[config.mk]
export PLATFORM = asap7
export DESIGN_NAME = obs_render
export DESIGN_NICKNAME = d
export VERILOG_FILES = /design/src/rtl/obs_render.sv
export SDC_FILE = /design/constraint.sdc
export NUM_CORES = 1
export LEC_CHECK = 0
export BUFFER_PORTS_ARGS = -buffer_cell BUFx2_ASAP7_75t_R
export CAP_MARGIN = 20
export CORE_AREA = 1 1 10.8 11
export CORNER = TC
export CTS_CLUSTER_SIZE = 30
export DETAILED_ROUTE_END_ITERATION = 8
export DIE_AREA = 0 0 11.8 12
export RECOVER_POWER = 25
export SETUP_SLACK_MARGIN = 2.0
export SLEW_MARGIN = 30
export SYNTH_ARGS = -nofsm -noshare
export SYNTH_HDL_FRONTEND = slang
export SYNTH_SLANG_ARGS = --single-unit
[constraint.sdc]
# times in ps, capacitances in fF
create_clock -name clk -period 450 [get_ports clk]
set_input_delay 45 -clock clk [delete_from_list [all_inputs] [get_ports clk]]
set_output_delay 45 -clock clk [all_outputs]
set_load 0.5 [all_outputs]
[src/rtl/obs_render.sv]
// ============================================================================
// obs_render : obstacle sequencer (spawn/scroll/retire) and sprite-fetch front end
// Option macro: OBS_RENDER_BIRDS_EN (bird types with lifted y).  Rev 1.0
// ============================================================================
`default_nettype none

module obs_render #(
   parameter int H_BITS        = 10,
   parameter int SCREEN_W      = 640,
   parameter int GROUND_Y      = 400,
   parameter int SCALE_SHIFT   = 3,
   parameter int BIRD_LOW_OFF  = 24,
   parameter int BIRD_HIGH_OFF = 56
) (
   input  logic              clk,
   input  logic              rst,
   input  logic              i_frame_tick,
   input  logic              i_game_run,
   input  logic              i_clear,
   input  logic [3:0]        i_speed,
   input  logic [H_BITS-1:0] i_hpos,
   input  logic [H_BITS-1:0] i_vpos,
   input  logic              i_sprite_color,
   output logic [2:0]        o_rom_counter,
   output logic [2:0]        o_obs_type,
   output logic              o_obs_pixel,
   output logic [H_BITS-1:0] o_obs_x,
   output logic [H_BITS-1:0] o_obs_y,
   output logic              o_spawn
);

   localparam logic [0:0] ST_GAP    = 1'b0;
   localparam logic [0:0] ST_ACTIVE = 1'b1;

   localparam int SPR_W = 2 << SCALE_SHIFT;
   localparam int SPR_H = 4 << SCALE_SHIFT;
   localparam int ROM_PX = 1 << SCALE_SHIFT;

   localparam logic [H_BITS-1:0] X_SPAWN   = H_BITS'(SCREEN_W);
   localparam logic [H_BITS-1:0] Y_CACTUS  = H_BITS'(GROUND_Y - SPR_H);
   localparam logic [2:0]        T_EMPTY   = 3'b000;
   localparam logic [4:0]        GAP_INIT  = 5'd8;
   localparam logic [4:0]        GAP_BASE  = 5'd16;
   localparam logic [7:0]        LFSR_SEED = 8'hA5;

   logic [0:0]        state_q, state_d;
   logic [4:0]        gap_cnt_q, gap_cnt_d;
   logic [H_BITS-1:0] x_q, x_d;
   logic [2:0]        type_q, type_d;
   logic [7:0]        lfsr_q, lfsr_d;
   logic              spawn_q, spawn_d;
   logic              pixel_q, pixel_d;

   logic [7:0]        lfsr_step;
   logic [2:0]        spawn_type;
   logic [H_BITS-1:0] speed_ext;
   logic [H_BITS-1:0] y_top;

   logic [H_BITS:0]   hpos_e, vpos_e, x_lo, x_mid, x_hi;
   logic [H_BITS:0]   y_lo, y_q1, y_q2, y_q3, y_hi;
   logic              in_box;

   // x^8+x^6+x^5+x^4+1, shifting left with feedback into bit 0
   assign lfsr_step = {lfsr_q[6:0], lfsr_q[7] ^ lfsr_q[5] ^ lfsr_q[4] ^ lfsr_q[3]};
   assign speed_ext = {{(H_BITS-4){1'b0}}, i_speed};

`ifdef OBS_RENDER_BIRDS_EN
   localparam logic [H_BITS-1:0] Y_BIRD_LOW  = H_BITS'(GROUND_Y - SPR_H - BIRD_LOW_OFF);
   localparam logic [H_BITS-1:0] Y_BIRD_HIGH = H_BITS'(GROUND_Y - SPR_H - BIRD_HIGH_OFF);

   always_comb begin
      spawn_type = lfsr_q[2:0];
      if (lfsr_q[2:0] == T_EMPTY) begin
         spawn_type = 3'b001;
      end
   end

   always_comb begin
      case (type_q)
         3'b110:  y_top = Y_BIRD_LOW;
         3'b111:  y_top = Y_BIRD_HIGH;
         default: y_top = Y_CACTUS;
      endcase
   end
`else
   // Bird codes fold onto cactus codes so only ground-level sprites appear
   always_comb begin
      case (lfsr_q[2:0])
         3'b000:  spawn_type = 3'b001;
         3'b110:  spawn_type = 3'b010;
         3'b111:  spawn_type = 3'b011;
         default: spawn_type = lfsr_q[2:0];
      endcase
   end

   assign y_top = Y_CACTUS;
`endif

   always_ff @(posedge clk or posedge rst) begin
      if (rst) begin
         state_q   <= ST_GAP;
         gap_cnt_q <= GAP_INIT;
         x_q       <= X_SPAWN;
         type_q    <= T_EMPTY;
         lfsr_q    <= LFSR_SEED;
         spawn_q   <= 1'b0;
         pixel_q   <= 1'b0;
      end else begin
         state_q   <= state_d;
         gap_cnt_q <= gap_cnt_d;
         x_q       <= x_d;
         type_q    <= type_d;
         lfsr_q    <= lfsr_d;
         spawn_q   <= spawn_d;
         pixel_q   <= pixel_d;
      end
   end

   always_comb begin
      state_d   = state_q;
      gap_cnt_d = gap_cnt_q;
      x_d       = x_q;
      type_d    = type_q;
      lfsr_d    = lfsr_q;
      spawn_d   = 1'b0;
      if (i_clear) begin
         state_d   = ST_GAP;
         gap_cnt_d = GAP_INIT;
         x_d       = X_SPAWN;
         type_d    = T_EMPTY;
         lfsr_d    = LFSR_SEED;
      end else if (i_frame_tick && i_game_run) begin
         lfsr_d = lfsr_step;
         case (state_q)
            ST_GAP: begin
               if (gap_cnt_q == 5'd0) begin
                  state_d = ST_ACTIVE;
                  x_d     = X_SPAWN;
                  type_d  = spawn_type;
                  spawn_d = 1'b1;
               end else begin
                  gap_cnt_d = gap_cnt_q - 5'd1;
               end
            end
            default: begin
               if (x_q < speed_ext) begin
                  state_d   = ST_GAP;
                  type_d    = T_EMPTY;
                  gap_cnt_d = GAP_BASE + {1'b0, lfsr_q[7:4]};
               end else begin
                  x_d = x_q - speed_ext;
               end
            end
         endcase
      end
   end

   // Box edges at one extra bit so a sprite at the right screen edge cannot wrap;
   // ROM column/row come from comparisons against the scaled-pixel boundaries.
   always_comb begin
      hpos_e = {1'b0, i_hpos};
      vpos_e = {1'b0, i_vpos};
      x_lo   = {1'b0, x_q};
      x_mid  = x_lo + (H_BITS+1)'(ROM_PX);
      x_hi   = x_lo + (H_BITS+1)'(SPR_W);
      y_lo   = {1'b0, y_top};
      y_q1   = y_lo + (H_BITS+1)'(ROM_PX);
      y_q2   = y_lo + (H_BITS+1)'(2 * ROM_PX);
      y_q3   = y_lo + (H_BITS+1)'(3 * ROM_PX);
      y_hi   = y_lo + (H_BITS+1)'(SPR_H);
      in_box = (type_q != T_EMPTY) &&
               (hpos_e >= x_lo) && (hpos_e < x_hi) &&
               (vpos_e >= y_lo) && (vpos_e < y_hi);
      o_rom_counter = 3'b000;
      if (in_box) begin
         o_rom_counter = {(vpos_e >= y_q2),
                          ((vpos_e >= y_q1) && (vpos_e < y_q2)) || (vpos_e >= y_q3),
                          (hpos_e >= x_mid)};
      end
      pixel_d = in_box & i_sprite_color;
   end

   assign o_obs_type  = type_q;
   assign o_obs_pixel = pixel_q;
   assign o_obs_x     = x_q;
   assign o_obs_y     = y_top;
   assign o_spawn     = spawn_q;

endmodule

`default_nettype wire

# == Word level (Yosys, flattened, before mapping) ==
# Cells that the tools add are included.
# Widths: inputs -> output; s select.
# word_totals
reg_bits,29
latchBits,0
ram_bits,0
rom_bits,0
input_bits,30
elab_cells,73
mem_count,0
# op_classes
addsub,5
multipliers,0
n_div,0
order_cmp,10
n_eq_ne,5
shift,0
n_mux,27
bitwise_logic,4
reduce_logical,15
# ops
cell,n
$mux 10,5
$ge 10x9->1 const B,4
$mux 5,5
$lt 10x9->1 const B,2
$mux 3,6
$mux 8,2
$add 10x4->11 const B,1
$add 10x5->11 const B,1
$ge 10x11->1,1
$lt 10x11->1,1
$ge 10x10->1,1
$lt 10x4->1,1
$sub 10x4->10,1
$pmux 3 s3,1
$reduce_and 3->1,3
$mux 1,8
$eq 3x3->1 const B,2
$logic_and 1x1->1,6
$ne 3x3->1 const B,2
$reduce_bool 3->1,2
$add 5x4->5 const A,1
$logic_not 5->1,1
$sub 5x1->5 const B,1
$logic_not 3->1,1
other kinds (5),7

# == Logic depth before layout (Yosys ltp) ==
# Gate-level depths: netlist (run 1).
# depth
depth_word,6
depth_mapped,9

# == Least setup slack after synthesis (run 1) ==
# No wires, ideal clock.
# synth_path
kind,register -> output
start,"register x_q[1], in the netlist o_obs_x[1]"
end,output port o_rom_counter[1]
t_arrival_ps,324.0
required_time_ps,405.0
slack_ps,81.0
path_stages_with_launch,8
n_path_buf,0
cell_sequence,DFFASRHQNx1 > OA211x2 > OR3x1 > MAJx3 > OA222x2 > OA211x2 > OA211x2 > AND5x2
# synth_via
elab_chain_len,6
# synth_rtl
item,line_no,source
"start, declared",48,"logic [H_BITS-1:0] x_q, x_d;"
"start signal, assigned",103,x_q <= X_SPAWN;
"start signal, assigned",111,x_q <= x_d;
$add 10x5->11 or $ge 10x10->1 (tied branches),"165, 172",
$lt 10x11->1 or $logic_and 1x1->1 (tied branches),"172, 171",
$logic_and 1x1->1 (*) (2 in series),172,(hpos_e >= x_lo) && (hpos_e < x_hi) &&
$logic_and 1x1->1 (*),173,(vpos_e >= y_lo) && (vpos_e < y_hi);
$mux 3 (*),175,if (in_box) begin
"end, declared",24,"output logic [2:0] o_rom_counter,"
# Mark *: on every way between the ends. The rest lies on a longest branch, timed or not.

# == Worst setup path in the final report (run 1) ==
# Ends and elaborated chain as after synthesis.

==> results.sh, run 1 <==
export IMPL_status="completed"
export IMPL_worst_pin_slew_ps=117
export IMPL_slew_viol_final=0
export IMPL_stdcell_count=459
export IMPL_drtAntennaViolNets=0
export IMPL_clock_path_buffers=2
export IMPL_diodes=0
export IMPL_first_global_vias=2709
export IMPL_clkTransAtPathRegs_ps=31
export IMPL_synth_top_area_cell="DFFASRHQNx1"
export IMPL_fmax_mhz=2300
export IMPL_core_rowCount=36
export IMPL_placed_cells=438
export IMPL_die_y_um=12
export IMPL_post_place_ws_ps=47.9
export IMPL_worst_ep_arrival_time_ps=389
export IMPL_synth_ff_type="DFFASRHQNx1"
export IMPL_vias=2952
export IMPL_r2r_start="o_obs_x[1]"
export IMPL_drv_cap=0
export IMPL_grt_setup_unrepaired="false"
export IMPL_synthAdderAreaFrac=0.0379
export IMPL_reg2regPathDepth=8
export IMPL_vias_per_cell=6.43
export IMPL_fin_tns_setup_ps=0
export IMPL_use_m4=0.0240
export IMPL_cp_max_fo=4
export IMPL_hold_path_class="in -> async"
export IMPL_drtIter0Drc=77
export IMPL_fin_crit_sh=0.965
export IMPL_skew_ps=4.84
export IMPL_ios=58
export IMPL_yosys_warnings=1
export IMPL_ctsRootBufferMaster="BUFx2"
export IMPL_hold_ws_ps=6.16
export IMPL_async_reset_ff_frac=1.00
export IMPL_setup_ws_ps=15.8
export IMPL_synth_top_area_frac=0.294
export IMPL_critPathCaptureType="output port"
export IMPL_cts_buffers=5
export IMPL_synthCells=307
export IMPL_grt_total_usage=0.0646
export IMPL_yosys_area_share_simple=0.230
export IMPL_final_hold_violation_count=0
export IMPL_dieArea_um2=142
export IMPL_port_buffers=44
export IMPL_avgSynthCellArea_um2=0.122
export IMPL_drcViolationCount=0
export IMPL_grt_use_m2=0.152
export IMPL_m3_usage=0.122
export IMPL_ys_seq_elements=29
export IMPL_required_ps=405
export IMPL_grt_pass1_wl_mm=1.22
export IMPL_ys_seq_area_frac=0.294
export IMPL_synth_comb_area_leader="compound AO/OA/AOI/OAI gates"
export IMPL_period_needed_ps=434
export IMPL_cts_sinks=29
export IMPL_htreeDepth=2
export IMPL_path_class="reg -> out"
export IMPL_syn_to_final_growth_pct=19.8
export IMPL_finalSetupViolCount=0
export IMPL_p_leak_nw=35.1
export IMPL_nNetsFinal=417
export IMPL_vdd_drop_max_v=0.00133
export IMPL_ys_types=40
export IMPL_drt_wl_total_um=754
export IMPL_coreArea_um2=95.0
export IMPL_clock_latency_ps=51
export IMPL_place_gp_congestion=0.525
export IMPL_synth_compound_area_share=0.275
export IMPL_start_kind="register"
export IMPL_r2r_setup_slack_ps=86
export IMPL_start_util=0.393
export IMPL_die_w_um=11.8
export IMPL_cts_tree="done"
export IMPL_synthTopCellsByArea="DFFASRHQNx1 (29%), AO21x1 (6.1%), BUFx2 (4.9%)"
export IMPL_grt_ovfl_total=0
export IMPL_synth_xor_area_frac=0.0515
export IMPL_r2r_end="o_obs_x[2]"
export IMPL_firstDrtPassIters=4
export IMPL_syn_area_um2=37.3
export IMPL_yosys_top_cells_count="INVx1 (41), DFFASRHQNx1 (29), AO21x1 (26)"
export IMPL_maxSlewHeadroom=0.636
export IMPL_powerDensity_nw_per_um2=4550
export IMPL_wl_per_cell_um=1.64
export IMPL_grt_max_degree=15
export IMPL_yosysMostFrequentCell="INVx1"
export IMPL_dp_hpwl_um=584
export IMPL_top_usage_layer="M2"
export IMPL_layout_drive_gt1_share=0.390
[cell type report]
type	instances	area, µm²
Clock buffer	7	0.773
Clock inverter	1	0.0875
Fill cell	550	50.3
Inverter	42	1.85
Multi-Input combinational cell	205	22.2
Sequential cell	29	11.0
Tap cell	72	2.10
Tie cell	39	1.71
Timing Repair Buffer	64	5.03
[worst max-delay path by stage]
stage / startpoint / depth (start not counted) / end / slack (ps)
2_1_floorplan: o_obs_x[1] / 7 / o_rom_counter[1] / 81
3_3_place_gp: o_obs_x[1] / 8 / o_rom_counter[1] / 49
3_5_place_dp: o_obs_x[1] / 8 / o_rom_counter[2] / 48
4_1_cts: o_obs_x[4] / 8 / o_rom_counter[2] / 7
5_1_grt: o_obs_x[1] / 8 / o_rom_counter[2] / 2
6_report: o_obs_x[1] / 8 / o_rom_counter[1] / 16
[registers in the layout, summed over array words and instances, names as in the netlist]
| signal | count |
|---|---|
| o_obs_x | 10 |
| o_spawn | 1 |
| o_obs_pixel | 1 |
| gap_cnt_q | 5 |
| lfsr_q | 8 |
| o_obs_type | 3 |
| state_q | 1 |
[critical path, stage by stage (launching register included)]
cell,delay [ps]
DFFASRHQNx1,73
OA211x2,44
OR3x1,36
MAJx3,35
OA222x2,32
OA211x2,32
OA211x2,38
AND5x2,29
BUFx2,18
[layout by cell type, fill, tap and decap left out, types with 5 or more instances in the layout]
master / synthesis / routed
NAND2x1: 16 / 16
OA211x2: 13 / 13
XNOR2x2: 8 / 8
OR3x1: 16 / 16
MAJx2: 7 / 7
AND3x1: 13 / 13
AO22x1: 5 / 5
BUFx2: 25 / 52
INVx1: 41 / 41
TIELOx1: 1 / 6
AND2x2: 14 / 14
AO32x1: 8 / 8
AND4x1: 8 / 8
OR2x2: 9 / 9
AO21x1: 26 / 26
DFFASRHQNx1: 29 / 29
OAI21x1: 11 / 11
BUFx3: 3 / 15
TIEHIx1: 1 / 33
OA21x2: 11 / 11
NOR2x1: 7 / 7
[kinds of logic after synthesis]
family / Yosys count
adder cells (fa/ha/maj): 10
AO/OA/AOI/OAI: 91
XOR/XNOR: 12
flip-flops: 29
other: 2
buffers and inverters: 71
AND/OR/NAND/NOR: 92
[metrics by stage]
step	cell area (µm²)	util	power [W]
after floorplan	39.0	-	0.000132
after global placement	42.5	0.447	0.000143
after detailed placement	42.8	0.450	0.000144
after CTS	44.0	0.463	0.000203
after global routing	44.7	0.471	0.000212
final	44.7	0.471	0.000204
[report_power, final]
group,switching (W),total [W],internal (W),leakage [nW]
Clock,0.0000285,0.0000594,0.0000309,1.06
Combinational,0.0000391,0.0000778,0.0000387,29.3
Sequential,0.00000603,0.0000664,0.0000604,4.68
Total,0.0000737,0.000204,0.000130,35.1
[metal layers]
metal / part of all wire / wire (µm) / up-vias
M2: 0.39 / 297 / 1574
M4: 0.086 / 65 / 27
M6: 0 / 0 / 0
M7: 0 / 0 / -
M5: 0.033 / 25 / 0
M1: - / - / 1190
M3: 0.49 / 367 / 161
[timing repair]
action	CTS	global route
endpoints found under the hold margin	0	1
gates resized for setup	0	0
pin swaps	0	6
endpoints found under the setup margin	3	3
setup buffers	4	8
hold buffers	0	1
No activity file was read; power rests on OpenSTA's default activity.
==> run 2, diff against run 1 <==
- RECOVER_POWER: 25 -> 50
==> results.sh, run 2 (same netlist as run 1, synthesis figures left out) <==
export IMPL_place_area_um2=42.8
export IMPL_clock_path_buffers=2
export IMPL_grt_pass1_wl_mm=1.22
export IMPL_drt_wl_total_um=754
export IMPL_die_w_um=11.8
export IMPL_r2r_setup_slack_ps=86
export IMPL_start_kind="register"
export IMPL_drcViolationCount=0
export IMPL_fin_crit_sh=0.965
export IMPL_cp_startpoint="o_obs_x[1]"
export IMPL_clkTransAtPathRegs_ps=31
export IMPL_syn_to_final_growth_pct=19.7
export IMPL_die_y_um=12
export IMPL_required_ps=405
export IMPL_cts_sinks=29
export IMPL_wl_m2_um=297
export IMPL_worst_pin_slew_ps=117
export IMPL_period_needed_ps=434
export IMPL_nNetsFinal=417
export IMPL_cp_max_fo=4
export IMPL_fin_tns_setup_ps=0
export IMPL_final_common_cell="BUFx2"
export IMPL_grt_max_degree=15
export IMPL_fillerInstances=551
export IMPL_path_class="reg -> out"
export IMPL_firstDrtPassIters=4
export IMPL_coreArea_um2=95.0
export IMPL_drtAntennaViolNets=0
export IMPL_wl_m4_um=65
export IMPL_layout_common_cells="BUFx2 (53), INVx1 (41), TIEHIx1 (33), DFFASRHQNx1 (29), AO21x1 (26)"
export IMPL_drv_cap=0
export IMPL_core_rowCount=36
export IMPL_vias=2952
export IMPL_fmax_mhz=2300
export IMPL_skew_ps=4.84
export IMPL_wl_m3_um=367
export IMPL_cts_buffers=5
export IMPL_grt_total_usage=0.0646
export IMPL_drtIter0Drc=77
export IMPL_start_util=0.393
export IMPL_dieArea_um2=142
export IMPL_design_area_um2=44.7
export IMPL_grt_setup_unrepaired="false"
export IMPL_wl_per_cell_um=1.64
export IMPL_p_leak_nw=35.0
export IMPL_port_buffers=44
export IMPL_ios=58
export IMPL_r2r_end="o_obs_x[2]"
export IMPL_finalSetupViolCount=0
export IMPL_worst_ep_arrival_time_ps=389
export IMPL_cts_tree="done"
export IMPL_hold_path_class="in -> async"
export IMPL_vdd_drop_max_v=0.00133
export IMPL_vias_per_cell=6.43
export IMPL_reg2regPathDepth=8
export IMPL_totalPowerFinal_w=0.000204
export IMPL_dp_hpwl_um=584
export IMPL_cts_resized=0
export IMPL_cp_endpoint="o_rom_counter[1]"
export IMPL_maxSlewHeadroom=0.636
export IMPL_htreeDepth=2
export IMPL_r2r_start="o_obs_x[1]"
export IMPL_slew_viol_final=0
export IMPL_largest_reg_flops=10
export IMPL_final_hold_violation_count=0
export IMPL_status="completed"
export IMPL_critPathCaptureType="output port"
export IMPL_powerDensity_nw_per_um2=4550
export IMPL_ctsRootBufferMaster="BUFx2"
export IMPL_first_global_vias=2709
export IMPL_place_gp_congestion=0.525
export IMPL_layout_drive_gt1_share=0.390
export IMPL_regArea_um2=11.0
export IMPL_grt_ovfl_total=0
export IMPL_diodes=0
export IMPL_clock_latency_ps=51
export IMPL_multi_input_area_um2=22.2
## run 2: cell count changes in the layout (fill, tap and decap cells not counted)
cell	change
BUFx2	+1
BUFx3	-1
## run 2: repair_timing
| item | 4_1_cts | 5_1_grt |
|---|---|---|
| setup buffers | 4 | 8 |
| gates cloned | 0 | 0 |
| pin swaps | 0 | 6 |
| hold endpoints to repair | 0 | 1 |
| setup endpoints to repair | 3 | 3 |
| hold buffers | 0 | 1 |
## run 2: metal layers
layer  part of all wire  track usage
M7                    0            0
M3                 0.49        0.122
M2                 0.39        0.152
M6                    0            0
M4                0.086       0.0240
M5                0.033       0.0191
## run 2: worst max-delay path: stages (launching register included)
cell and delay (ps):
DFFASRHQNx1 73, OA211x2 44, OR3x1 36, MAJx3 35
OA222x2 32, OA211x2 32, OA211x2 38, AND5x2 29
BUFx2 18
## run 2: power breakdown
group	internal (W)	switching (W)
combinational	0.0000386	0.0000391
sequential	0.0000604	0.00000603
clock	0.0000309	0.0000285
## run 2: per-stage QoR
step / util / cells / setup WS [ps] / hold WS (ps)
after floorplan: - / 344 / 81.0 / 48.1
after global placement: 0.447 / 436 / 49.4 / 60.2
after detailed placement: 0.450 / 438 / 47.9 / 61.2
after CTS: 0.463 / 450 / 7.42 / 2.97
after global routing: 0.471 / 459 / 2.11 / 6.72
final: 0.471 / 459 / 15.8 / 6.16
## run 2: final cells by class
| type | instances | share of cell area |
|---|---|---|
| Clock inverter | 1 | 0.00196 |
| Sequential cell | 29 | 0.246 |
| Timing Repair Buffer | 64 | 0.112 |
| Clock buffer | 7 | 0.0173 |
| Multi-Input combinational cell | 205 | 0.496 |
| Inverter | 42 | 0.0414 |
| Tap cell | 72 | 0.0470 |
| Tie cell | 39 | 0.0382 |
## run 2: how the worst min path moves through the flow
stage,startpoint,end,cells past startpoint
final,rst,o_obs_x[1],2
after global routing,rst,o_obs_x[2],2
after CTS,i_sprite_color,o_obs_pixel,2
after detailed placement,o_obs_type[0],o_obs_type[0],1
after global placement,o_obs_type[0],o_obs_type[0],1
after floorplan,i_sprite_color,o_obs_pixel,1
==> run 3, diff against run 2 <==
- CELL_PAD_IN_SITES_DETAIL_PLACEMENT: unset -> 0
- CELL_PAD_IN_SITES_GLOBAL_PLACEMENT: unset -> 1
- PLACE_DENSITY_LB_ADDON: unset -> 0.1
- TNS_END_PERCENT: unset -> 100
==> results.sh, run 3 (same netlist as run 1, synthesis figures left out) <==
export IMPL_fin_crit_sh=0.961
export IMPL_cp_cell_sequence="OA211x2 -> OR3x1 -> MAJx3 -> OA222x2 -> OA211x2 -> OA211x2 -> AND5x2 -> BUFx2"
export IMPL_core_rowCount=36
export IMPL_cp_slowest_stage_delay_ps=68
export IMPL_ctsRootBufferMaster="BUFx2"
export IMPL_die_w_um=11.8
export IMPL_grt_setup_unrepaired="false"
export IMPL_coreArea_um2=95.0
export IMPL_stdcell_count=458
export IMPL_powerDensity_nw_per_um2=4420
export IMPL_place_area_um2=42.5
export IMPL_clock_path_buffers=2
export IMPL_status="completed"
export IMPL_port_buffers=44
export IMPL_vias=3019
export IMPL_first_global_vias=2745
export IMPL_sequentialPowerShare=0.343
export IMPL_cts_buffers=5
export IMPL_fmax_mhz=2310
export IMPL_start_util=0.393
export IMPL_path_delay_family="compound AO/OA/AOI/OAI gates"
export IMPL_power_internal_w=0.000121
export IMPL_cts_sinks=29
export IMPL_critPathBufInv=1
export IMPL_design_area_um2=44.4
export IMPL_path_class="reg -> out"
export IMPL_dp_hpwl_um=600
export IMPL_ios=58
export IMPL_hold_path_class="in -> async"
export IMPL_final_common_cell="BUFx2"
export IMPL_wl_per_cell_um=1.73
export IMPL_drt_wl_total_um=792
export IMPL_syn_to_final_growth_pct=18.9
export IMPL_p_switching_w=0.0000749
export IMPL_largest_reg_flops=10
export IMPL_diodes=0
export IMPL_reg2regPathDepth=8
export IMPL_vdd_drop_max_v=0.00131
export IMPL_start_kind="register"
export IMPL_worst_ep_arrival_time_ps=387
export IMPL_drtIter0Drc=87
export IMPL_p_leak_nw=34.3
export IMPL_grt_total_usage=0.0687
export IMPL_layout_drive_gt1_share=0.389
export IMPL_clock_latency_ps=52
export IMPL_cts_tree="done"
export IMPL_cp_startpoint="o_obs_x[1]"
export IMPL_setup_ws_ps=17.6
export IMPL_cp_max_fo=4
export IMPL_firstDrtPassIters=4
export IMPL_grt_ovfl_total=0
export IMPL_period_needed_ps=432
export IMPL_placed_cells=436
export IMPL_comb_power_share=0.395
export IMPL_drtAntennaViolNets=0
export IMPL_required_ps=405
export IMPL_critPathCaptureType="output port"
export IMPL_r2r_start="o_obs_x[0]"
export IMPL_htreeDepth=2
export IMPL_fin_tns_setup_ps=0
export IMPL_place_gp_congestion=0.524
export IMPL_grt_max_degree=23
export IMPL_r2r_end="gap_cnt_q[2]"
export IMPL_cpMostUsedCell="OA211x2"
export IMPL_r2r_setup_slack_ps=86
export IMPL_final_hold_violation_count=0
export IMPL_slowest_stage="DFFASRHQNx1"
export IMPL_finalSetupViolCount=0
export IMPL_sw_frac_of_total=0.382
export IMPL_skew_ps=4.80
export IMPL_maxSlewHeadroom=0.657
export IMPL_post_place_ws_ps=46.6
export IMPL_clkTransAtPathRegs_ps=32
export IMPL_slew_viol_final=0
export IMPL_nNetsFinal=416
export IMPL_grt_pass1_wl_mm=1.29
export IMPL_vias_per_cell=6.59
export IMPL_cts_resized=0
export IMPL_drcViolationCount=0
export IMPL_layout_common_cells="BUFx2 (54), INVx1 (41), TIEHIx1 (33), DFFASRHQNx1 (29), AO21x1 (26)"
export IMPL_worst_pin_slew_ps=110
export IMPL_pwr_share_clk=0.262
export IMPL_dieArea_um2=142
export IMPL_drv_cap=0
export IMPL_die_y_um=12
-- run 3: cell types whose count changed in the layout (fill, tap and decap cells not counted), sizes merged --
cell  before  now
INV       43   44
BUF       71   69
-- run 3: timing repair --
action                                 4_1_cts  5_1_grt
setup endpoints to repair                    3        3
pin swaps                                    0        0
hold buffers                                 0        2
setup buffers                                5        5
gates cloned                                 0        0
endpoints found under the hold margin        0        4
-- run 3: power groups by stage --
stage          clock (W)  sequential [W]  combinational, W
2_1_floorplan          0       0.0000675         0.0000644
3_3_place_gp           0       0.0000705         0.0000727
3_5_place_dp           0       0.0000706         0.0000733
4_1_cts        0.0000529       0.0000681         0.0000750
5_1_grt        0.0000560       0.0000678         0.0000820
6_report       0.0000515       0.0000672         0.0000775
-- run 3: area by class of cell --
cell class	instances	area (µm²)
well taps	72	2.10
fillers	550	50.6
inverters	42	1.85
clock inverters	2	0.146
clock buffers	6	0.569
tie cells	39	1.71
repair buffers	63	4.86
flip-flops and latches	29	11.0
multi-input cells	205	22.2
-- run 3: worst register-to-register path: cells and delay by family, from the launching register on --
kind                       cells  stage delay [ps]
AOI/OAI and AO/OA              3              111
adders and majority gates      2               72
and+or+nand+nor                3               96
DFF                            1               71
-- run 3: how the worst max path moves through the flow --
stage                     cells past startpoint          endpoint  slack, ps
after global placement                        8  o_rom_counter[1]         48
after global routing                          8  o_rom_counter[0]          2
after CTS                                     9  o_rom_counter[0]          7
after floorplan                               7  o_rom_counter[1]         81
after detailed placement                      8  o_rom_counter[0]         47
final                                         8  o_rom_counter[1]         18
-- run 3: metal layers --
layer / vias to the layer above / GRT usage / wire length (µm)
M1: 1188 / - / -
M3: 125 / 0.130 / 383
M5: 0 / 0.0191 / 24
M7: - / 0 / 0
M2: 1676 / 0.163 / 321
M6: 0 / 0 / 0
M4: 30 / 0.0252 / 61
-- run 3: metrics by stage --
step           total power [W]  hold WS, ps   util
3_5_place_dp          0.000144         60.1  0.447
2_1_floorplan         0.000132         48.1      -
4_1_cts               0.000196         2.09  0.459
3_3_place_gp          0.000143         59.5  0.447
6_report              0.000196         10.6  0.467
5_1_grt               0.000206         6.46  0.467
